### src/rtl/multicycle_datapath_if.sv
// Instruction and data memory handshake bundle for the multi-cycle core.
// master = core side, slave = memory side.
interface multicycle_datapath_if #(
  parameter int XLEN = 32
);
  logic            imem_req;
  logic [XLEN-1:0] imem_addr;
  logic            imem_ready;
  logic [31:0]     imem_rdata;
  logic            dmem_req;
  logic            dmem_we;
  logic [XLEN-1:0] dmem_addr;
  logic [XLEN-1:0] dmem_wdata;
  logic            dmem_ready;
  logic [XLEN-1:0] dmem_rdata;

  modport master (
    output imem_req, imem_addr,
    input  imem_ready, imem_rdata,
    output dmem_req, dmem_we, dmem_addr, dmem_wdata,
    input  dmem_ready, dmem_rdata
  );

  modport slave (
    input  imem_req, imem_addr,
    output imem_ready, imem_rdata,
    input  dmem_req, dmem_we, dmem_addr, dmem_wdata,
    output dmem_ready, dmem_rdata
  );
endinterface

### src/rtl/multicycle_datapath.sv
// Multi-cycle RV32I-subset core: one shared ALU sequenced by a
// FETCH/DECODE/EXEC/MEM/WB FSM, external memories behind req/ready.
module multicycle_datapath #(
  parameter int              XLEN     = 32,
  parameter int              NREGS    = 32,
  parameter logic [XLEN-1:0] RESET_PC = '0
) (
  input  logic                  clk,
  input  logic                  rst_n,
  multicycle_datapath_if.master bus,
  output logic [XLEN-1:0]       pc_out,
  output logic                  retire,
  output logic                  halted
);
  localparam int IDX_W = (NREGS > 1) ? $clog2(NREGS) : 1;
  localparam logic [6:0] OP_R = 7'b0110011, OP_IMM = 7'b0010011,
                         OP_LW = 7'b0000011, OP_SW = 7'b0100011, OP_BR = 7'b1100011;

  typedef enum logic [2:0] {FETCH, DECODE, EXEC, MEM, WB, HALT} state_t;

  state_t            state, state_nxt;
  logic              run;
  logic [XLEN-1:0]   pc, a, b, imm, res, mdr;
  logic [31:0]       ir;
  logic [XLEN-1:0]   regs [NREGS];
  logic              imem_req, dmem_req;

  logic [6:0]        opcode, funct7;
  logic [2:0]        funct3;
  logic [4:0]        rs1, rs2, rd;
  logic              is_rtype, is_addi, is_lw, is_sw, is_br, legal;
  logic              rs1_ok, rs2_ok, rd_ok, taken;
  logic [XLEN-1:0]   imm_dec, alu_out;

  assign opcode = ir[6:0];
  assign rd     = ir[11:7];
  assign funct3 = ir[14:12];
  assign rs1    = ir[19:15];
  assign rs2    = ir[24:20];
  assign funct7 = ir[31:25];

  function automatic logic [XLEN-1:0] alu_f(input logic [2:0] op, input logic sub,
                                            input logic [XLEN-1:0] x, input logic [XLEN-1:0] y);
    logic signed [XLEN-1:0] sx, sy;
    sx = x;
    sy = y;
    case (op)
      3'b000:  alu_f = sub ? x - y : x + y;
      3'b111:  alu_f = x & y;
      3'b110:  alu_f = x | y;
      3'b100:  alu_f = x ^ y;
      3'b010:  alu_f = {{(XLEN-1){1'b0}}, (sx < sy)};
      default: alu_f = x + y;
    endcase
  endfunction

  // Instruction classification, legality (including register range) and immediate
  always_comb begin
    is_rtype = 1'b0;
    if (opcode == OP_R) begin
      if (funct7 == 7'b0000000)
        is_rtype = (funct3 == 3'b000) || (funct3 == 3'b111) || (funct3 == 3'b110) ||
                   (funct3 == 3'b100) || (funct3 == 3'b010);
      else if (funct7 == 7'b0100000)
        is_rtype = (funct3 == 3'b000);
    end
    is_addi = (opcode == OP_IMM) && (funct3 == 3'b000);
    is_lw   = (opcode == OP_LW)  && (funct3 == 3'b010);
    is_sw   = (opcode == OP_SW)  && (funct3 == 3'b010);
    is_br   = (opcode == OP_BR)  && ((funct3 == 3'b000) || (funct3 == 3'b001));
    rs1_ok  = 32'(rs1) < NREGS;
    rs2_ok  = 32'(rs2) < NREGS;
    rd_ok   = 32'(rd)  < NREGS;
    legal   = (is_rtype && rs1_ok && rs2_ok && rd_ok) ||
              ((is_addi || is_lw) && rs1_ok && rd_ok) ||
              ((is_sw || is_br) && rs1_ok && rs2_ok);
    if (opcode == OP_SW)
      imm_dec = {{(XLEN-12){ir[31]}}, ir[31:25], ir[11:7]};
    else if (opcode == OP_BR)
      imm_dec = {{(XLEN-13){ir[31]}}, ir[31], ir[7], ir[30:25], ir[11:8], 1'b0};
    else
      imm_dec = {{(XLEN-12){ir[31]}}, ir[31:20]};
  end

  // Shared ALU: register operands for R-type, immediate for addi and address generation
  always_comb begin
    if (is_rtype)
      alu_out = alu_f(funct3, funct7[5], a, b);
    else
      alu_out = alu_f(3'b000, 1'b0, a, imm);
    taken = is_br && ((funct3 == 3'b000) ? (a == b) : (a != b));
  end

  // State register; run keeps requests low until the first edge after reset release
  always_ff @(posedge clk or negedge rst_n) begin
    if (!rst_n) begin
      state <= FETCH;
      run   <= 1'b0;
    end else begin
      state <= state_nxt;
      run   <= 1'b1;
    end
  end

  // Next-state and handshake/retire outputs
  always_comb begin
    state_nxt = state;
    imem_req  = 1'b0;
    dmem_req  = 1'b0;
    retire    = 1'b0;
    halted    = 1'b0;
    case (state)
      FETCH: begin
        imem_req = run;
        if (run && bus.imem_ready) state_nxt = DECODE;
      end
      DECODE: state_nxt = legal ? EXEC : HALT;
      EXEC: begin
        if (is_br) begin
          retire    = 1'b1;
          state_nxt = FETCH;
        end else if (is_lw || is_sw) begin
          state_nxt = MEM;
        end else begin
          state_nxt = WB;
        end
      end
      MEM: begin
        dmem_req = 1'b1;
        if (bus.dmem_ready) begin
          if (is_sw) begin
            retire    = 1'b1;
            state_nxt = FETCH;
          end else begin
            state_nxt = WB;
          end
        end
      end
      WB: begin
        retire    = 1'b1;
        state_nxt = FETCH;
      end
      HALT:    halted = 1'b1;
      default: state_nxt = FETCH;
    endcase
  end

  // Datapath registers: IR, operand latches, ALU result, load data and PC
  always_ff @(posedge clk or negedge rst_n) begin
    if (!rst_n) begin
      pc  <= RESET_PC;
      ir  <= '0;
      a   <= '0;
      b   <= '0;
      imm <= '0;
      res <= '0;
      mdr <= '0;
    end else begin
      case (state)
        FETCH:  if (run && bus.imem_ready) ir <= bus.imem_rdata;
        DECODE: begin
          a   <= regs[rs1[IDX_W-1:0]];
          b   <= regs[rs2[IDX_W-1:0]];
          imm <= imm_dec;
        end
        EXEC: begin
          if (is_br) pc <= taken ? pc + imm : pc + XLEN'(4);
          else       res <= alu_out;
        end
        MEM: begin
          if (bus.dmem_ready) begin
            if (is_lw) mdr <= bus.dmem_rdata;
            else       pc  <= pc + XLEN'(4);
          end
        end
        WB:      pc <= pc + XLEN'(4);
        default: ;
      endcase
    end
  end

  // Register file write-back; x0 is never written so it always reads zero
  always_ff @(posedge clk or negedge rst_n) begin
    if (!rst_n) begin
      for (int i = 0; i < NREGS; i++) regs[i] <= '0;
    end else if (state == WB && rd != 5'd0) begin
      regs[rd[IDX_W-1:0]] <= is_lw ? mdr : res;
    end
  end

  assign bus.imem_req   = imem_req;
  assign bus.imem_addr  = imem_req ? pc : '0;
  assign bus.dmem_req   = dmem_req;
  assign bus.dmem_we    = dmem_req & is_sw;
  assign bus.dmem_addr  = res;
  assign bus.dmem_wdata = b;
  assign pc_out         = pc;
endmodule

### src/flat_wrapper.sv
// flat-port wrapper written by rule: the top's interface ports become plain ports
module multicycle_datapath_flat 
#(
  parameter int              XLEN     = 32,
  parameter int              NREGS    = 32,
  parameter logic [XLEN-1:0] RESET_PC = '0
)
  (clk, rst_n, pc_out, retire, halted, bus_imem_req, bus_imem_addr, bus_imem_ready, bus_imem_rdata, bus_dmem_req, bus_dmem_we, bus_dmem_addr, bus_dmem_wdata, bus_dmem_ready, bus_dmem_rdata);
  multicycle_datapath_if #(.XLEN(XLEN)) bus_i ();
  input  logic clk;
  input  logic rst_n;
  output logic [XLEN-1:0] pc_out;
  output logic retire;
  output logic halted;
  output wire logic [$bits(bus_i.imem_req)-1:0] bus_imem_req;
  output wire logic [$bits(bus_i.imem_addr)-1:0] bus_imem_addr;
  input wire logic [$bits(bus_i.imem_ready)-1:0] bus_imem_ready;
  input wire logic [$bits(bus_i.imem_rdata)-1:0] bus_imem_rdata;
  output wire logic [$bits(bus_i.dmem_req)-1:0] bus_dmem_req;
  output wire logic [$bits(bus_i.dmem_we)-1:0] bus_dmem_we;
  output wire logic [$bits(bus_i.dmem_addr)-1:0] bus_dmem_addr;
  output wire logic [$bits(bus_i.dmem_wdata)-1:0] bus_dmem_wdata;
  input wire logic [$bits(bus_i.dmem_ready)-1:0] bus_dmem_ready;
  input wire logic [$bits(bus_i.dmem_rdata)-1:0] bus_dmem_rdata;
  assign bus_imem_req = bus_i.imem_req;
  assign bus_imem_addr = bus_i.imem_addr;
  assign bus_i.imem_ready = bus_imem_ready;
  assign bus_i.imem_rdata = bus_imem_rdata;
  assign bus_dmem_req = bus_i.dmem_req;
  assign bus_dmem_we = bus_i.dmem_we;
  assign bus_dmem_addr = bus_i.dmem_addr;
  assign bus_dmem_wdata = bus_i.dmem_wdata;
  assign bus_i.dmem_ready = bus_dmem_ready;
  assign bus_i.dmem_rdata = bus_dmem_rdata;
  multicycle_datapath #(.XLEN(XLEN), .NREGS(NREGS), .RESET_PC(RESET_PC)) u_core (.clk(clk), .rst_n(rst_n), .bus(bus_i), .pc_out(pc_out), .retire(retire), .halted(halted));
endmodule
### config.mk
export PLATFORM = ihp-sg13g2
export DESIGN_NAME = multicycle_datapath_flat
export DESIGN_NICKNAME = d
export VERILOG_FILES = /design/src/rtl/multicycle_datapath_if.sv /design/src/rtl/multicycle_datapath.sv /design/src/flat_wrapper.sv
export SDC_FILE = /design/constraint.sdc
export NUM_CORES = 2
export LEC_CHECK = 0
export CORE_MARGIN = 25
export CORE_UTILIZATION = 35
export CTS_CLUSTER_SIZE = 6
export DETAILED_ROUTE_END_ITERATION = 10
export DONT_BUFFER_PORTS = 1
export SLEW_MARGIN = 20
export SYNTH_ARGS = -nofsm -noshare
export SYNTH_HDL_FRONTEND = slang
export SYNTH_SLANG_ARGS = --single-unit
### constraint.sdc
create_clock -name clk -period 3.45 [get_ports clk]
set_input_delay 0.1725 -clock clk [delete_from_list [all_inputs] [get_ports clk]]
set_output_delay 0.1725 -clock clk [all_outputs]
set_load 0.02 [all_outputs]
* Word-level counts from Yosys, hierarchy flattened *
Index checks and enable logic that the tools add are counted.
Widths: inputs -> output; s select.

storage, ports and cells
  input bits = 68
  register bits = 1233
  logic and storage cells = 149
  output and inout bits = 133

operators by class
  equal/unequal tests = 22
  $add $sub $neg = 5
  bitwise gates (word level) = 9
  reduce and logical (&&, ||, !) cells = 28
  magnitude comparators = 5
  muxes and demuxes = 39

operators with widths
  kind                   number
  $bwmux 1024            1
  $mux 32                13
  $bmux 32 s5            2
  $demux 32 s5           1
  $pmux 32 s5            1
  $add 32x32->32         3
  $pmux 32 s3            1
  $add 32x3->32 const B  1
  $and 32x32->32         1
  $eq 32x32->1           1
  $lt 32x32->1           1
  $ne 32x32->1           1
  $or 32x32->32          1
  $sub 32x32->32         1
  $xor 32x32->32         1
  $mux 12                2
  $eq 7x6->1 const B     3
  $ge 6x6->1 const B     3
  $mux 3                 6
  $not 5->6              3
  $eq 3x3->1 const B     5
  $pmux 3 s5             1
  $logic_or 1x1->1       10
  $mux 1                 10
  19 further kinds       35

* Depth between registers and ports, before layout *
  depth in word-level cells = 11
  depth in mapped cells = 21
  depth with buffers taken out = 14

* Least setup slack after synthesis *
Ideal clock, no wire load.

  kind = register to register
  start point = register u_core.imm[1]
  end point = register u_core.res[18], in the netlist u_core.bus.dmem_addr[18]
  buffers on the path = 7
  required time = 3.331 ns
  arrival time = 2.321 ns
  clock period less this slack = 2.440 ns
  library setup time = 0.119 ns
  cell stages (with the launch flop) = 22
  setup slack = 1.010 ns
  cell sequence = dfrbpq_1 buf_16 a22oi_1 or3_1 buf_4 a21oi_2 nand4_1 a221oi_1 buf_2 a221oi_1 or4_1 buf_4 nand3_1 buf_8 nand4_1 buf_4 or2_1 buf_4 mux2_1 xnor2_1 a221oi_1 mux2_1

between the ends
  longest elaborated chain between the ends = 2

ends and longest elaborated chain
  what                    line                        RTL
  start, declared         multicycle_datapath.sv:23   logic [XLEN-1:0] pc, a, b, imm, res, mdr;
  start signal, assigned  multicycle_datapath.sv:164  imm <= imm_dec;
  $add 32x32->32          multicycle_datapath.sv:48   3'b000: alu_f = sub ? x - y : x + y;
  $mux 32                 multicycle_datapath.sv:87   if (is_rtype)
  end signal, assigned    multicycle_datapath.sv:168  else res <= alu_out;
  end, declared           multicycle_datapath.sv:23

Every way passes these cells.
A chain may end at the register's enable or synchronous reset.

* Final worst setup path *
  start point = register u_core.a[0]
  end point = register u_core.res[23], in the netlist u_core.bus.dmem_addr[23]

between the ends
  longest elaborated chain between the ends = 4
  elaborated cells on any way between the ends = 6
  classes of those cells = 3 x add/sub; 3 x mux

ends and longest elaborated chain
  what                                              line                                                  RTL
  start, declared                                   multicycle_datapath.sv:23
  start signal, assigned                            multicycle_datapath.sv:162                            a <= regs[rs1[IDX_W-1:0]];
  $add 32x32->32 or $sub 32x32->32 (tied branches)  multicycle_datapath.sv:48, multicycle_datapath.sv:53
  $mux 32                                           multicycle_datapath.sv:48
  $pmux 32 s5                                       multicycle_datapath.sv:47                             case (op)
  $mux 32 *                                         multicycle_datapath.sv:87

Every way passes the cells marked *; elsewhere a longest branch is shown, timed or not.

==> impl_metrics.py <==
metrics = {
    "status": {
        "result_of_the_run": "complete, but fails checks",
        "failed_checks": "fanout limit",
    },
    "cts": {
        "cts_sinks": 1201,
        "worst_skew_pair_later_pin_latency_ns": 0.45,
        "ctsRootBufferMaster": "buf_16",
        "cts_buffer_count": 250,
        "clock_tree_from_tritoncts": "done",
        "cts_buffer_depth": 4,
        "cts_repair_resize_count": 0,
        "clk_pin_slew_worst_paths_ns": 0.02,
        "cts_setup_buffers": 0,
        "cts_htree_levels": 5,
        "ctsHoldBuffers": 67,
    },
    "placement": {
        "placed_cell_area_um2": 126900,
        "hpwlAfterDp_mm": 250.2,
        "dp.cells": 7065,
        "gpl.final_weighted_congestion": 0.5846,
        "pre_cts_slack_ns": 0.4664,
        "port_buffers": 0,
    },
    "timing": {
        "final_worst_path_period_share": 0.9094,
        "finalSetupTns_ns": 0,
        "finalWorstPathRequiredPeriod_ns": 3.138,
        "setup_ws_final_ns": 0.3125,
        "final-max-slew-violation-count": 0,
        "setup_violations": 0,
        "hold_violations": 0,
        "fanout_violations": 1,
        "grt_setup_unrepaired": "no",
        "finalClockSkew_ns": 0.01933,
        "relative_max_transition_margin": 0.6323,
        "tightestPinTransition_ns": 0.9220,
        "max_clock_freq_mhz": 318.7,
    },
    "yosys": {
        "yosysMostFrequentCell": "dfrbpq_1",
        "syn-cell-area_um2": 124700,
        "syn_inst": 6724,
        "synthesized_net_count": 6792,
        "synth_simple_gate_area_frac": 0.1264,
        "synth.area.mux_share": 0.1977,
        "synth-main-ff-cell": "dfrbpq_1",
        "post_synth_xor_area_fraction": 0.01653,
        "synthesis.yosys.warnings": 1,
        "seq_area_frac_synth": 0.4719,
        "synth_commonest_cells": "1201 x dfrbpq_1, 926 x o21ai_1, 899 x nand2_1",
        "synth_compound_gate_area_share": 0.1286,
        "yosys_register_bits": 1201,
        "synth_cell_types": 40,
        "synthDominantAreaCellType": "dfrbpq_1",
        "post-synth-top-area-fraction": 0.4719,
        "synth_area_leaders": "dfrbpq_1 47%, mux4_1 17%, o21ai_1 6.7%",
        "syn_avg_cell_area_um2": 18.54,
        "synth_comb_area_leader": "multiplexers",
    },
    "drt": {
        "detail_route.wirelength.metal2_mm": 156.3,
        "route.vias.total": 57530,
        "routedWlPerCell_um": 43.82,
        "totalWireLength_mm": 323.9,
        "dr_wl_metal4_mm": 21.79,
        "detail_route.first_pass.iterations": 5,
        "final_antenna_net_count": 0,
        "initialDrtViolationCount": 4556,
        "vias_per_cell": 7.782,
        "wl_metal3_mm": 145.4,
        "top_routing_layer_used": "Metal5",
        "route.detailed.drc": 0,
    },
    "setup_path": {
        "crit_family": "compound AO/OA/AOI/OAI gates",
        "timing.critical_path.buf_inv": 2,
        "cp_cell_sequence": "buf_1 -> a21o_1 -> a221oi_1 -> o21ai_1 -> a21oi_1 -> a221oi_1 -> nor4_1 -> nor4_2 -> buf_1 -> a21oi_2 -> a21o_1 -> a21oi_1 -> o21ai_1 -> xor2_1 -> a221oi_1 -> o21ai_1",
        "crit_path_top_delay_cell": "a221oi_1",
        "path_max_fanout": 7,
        "worstPathRequired_ns": 3.75,
        "crit_path_start_kind": "flip-flop",
        "worstPathArrival_ns": 3.44,
        "cpPeakStageDelay_ns": 0.42,
        "worstSetupPathType": "flip-flop to flip-flop",
        "kind_of_end_point_of_the_critical_path": "flip-flop",
    },
    "floorplanning": {
        "tap_cells": 0,
        "die_w_um": 646.9,
        "dieHeight_um": 646.9,
        "pin_count": 201,
        "placement_rows": 157,
        "design.core.area_um2": 353800,
        "floorplan.die_area_um2": 418500,
        "effective_utilization_at_floorplan": 0.3524,
    },
    "global_route": {
        "first_global_vias": 55960,
        "grt_start_max_net_pins": 17,
        "track_usage": 0.09639,
        "global_route_wire_length_before_repair_mm": 465.5,
        "grt_overflow_total": 0,
        "antenna_found_initial": 3,
    },
    "finish": {
        "fin_util": 0.3950,
        "synthToLayoutAreaGrowth_pct": 12.08,
        "finish.cell_count_without_fillers": 7393,
        "seq_area_um2": 58840,
        "antenna_cells": 0,
        "multiInputGateArea_um2": 58520,
        "post-route-cell-area_um2": 139800,
        "n_fill_cell": 20920,
        "fraction_of_final_layout_cells_with_drive_strength_greater_than_1": 0.05140,
        "design.final.nets": 7452,
    },
    "power": {
        "irDropWorstVdd_mv": 14.00,
        "p_leak_nw": 14330,
        "power_per_cell_area_nw_per_um2": 434.0,
    },
    "min_path": {
        "hold_path_class": "input port to flip-flop",
    },
    "run": {
        "maxCapViolCount": 0,
    },
}
## worst paths after layout
kind / startpoint / endpoint / slack (ns) / depth (start not counted)
max: u_core.a[0] / u_core.bus.dmem_addr[23] / 0.31 / 16
max reg2reg: u_core.a[0] / u_core.bus.dmem_addr[23] / 0.31 / 16
min reg2reg: u_core.pc_out[6] / u_core.pc_out[6] / 0.28 / 1
min in group asynchronous: rst_n / u_core.bus.dmem_wdata[25] / 0.26 / 3
min: bus_imem_ready / u_core.ir[28] / 0.13 / 2
max in group asynchronous: rst_n / u_core.mdr[19] / 1.73 / 10
## routing by layer
metal / vias to the layer above / track usage
Metal1: 26750 / -
Metal2: 28160 / 0.2313
Metal3: 2544 / 0.1553
Metal4: 68 / 0.006127
Metal5: - / 0
## worst register-to-register path, delay by kind of cell (launching register included)
kind / cells / stage delay, ns
AOI/OAI and AO/OA: 11 / 1.89
xor gates and xnor gates: 1 / 0.11
buffers and inverters: 2 / 0.43
DFF: 1 / 0.23
and+or+nand+nor: 2 / 0.35
## registers in the layout, summed over array words and instances (netlist names)
name / flops
u_core.regs: 992
u_core.a: 32
u_core.bus.dmem_addr: 32
u_core.bus.dmem_wdata: 32
u_core.ir: 32
u_core.mdr: 32
u_core.pc_out: 32
u_core.imm: 13
u_core.state: 3
u_core.run: 1
## cells in the final DEF, fill, tap and decap left out, drive strengths merged
cell type and instances:
nand4 29, o21ai 926, nand2 900, xor2 51, tiehi 1, and4 8
buf 1433, dlygate4sd3 67, inv 124, nor2 532, or3 11, mux2 206
dfrbpq 1201, or4 9, a21oi 577, nand3 75, nand3b 6, xnor2 91
a21o 29, nor3 86, or2 21, nor2b 63, a22oi 78, and2 110
and3 21, a221oi 79, mux4 549, nand2b 87, nor4 23
## power breakdown
group / total [mW] / switching, mW / internal, mW
Clock: 15.9 / 4.94 / 10.9
Combinational: 20.5 / 9.82 / 10.7
Sequential: 24.3 / 1.80 / 22.5
## logic make-up after synthesis
kind of cell              count (synthesis)
buffers and inverters                   955
DFF                                    1201
muxes                                   755
AOI/OAI and AO/OA                      1689
other                                     1
and+or+nand+nor                        1981
xor gates and xnor gates                142
## cell type report
| cell class | instances | share of cell area |
|---|---|---|
| Sequential cell | 1201 | 0.4210 |
| Multi-Input combinational cell | 4567 | 0.4187 |
| Clock buffer | 259 | 0.08406 |
| Timing Repair Buffer | 1241 | 0.07127 |
| Inverter | 122 | 0.004804 |
| Clock inverter | 2 | 0.0001168 |
| Tie cell | 1 | 0.00005193 |
## stage by stage
stage	total power [mW]	hold WS, ns
detailed placement	44.50	0.2817
global route	62.54	0.04094
CTS	60.29	0.01508
global placement	44.20	0.2802
floorplan	39.50	0.2695
finish	60.66	0.1315
Note: power is estimated with default switching activity, not from simulation.
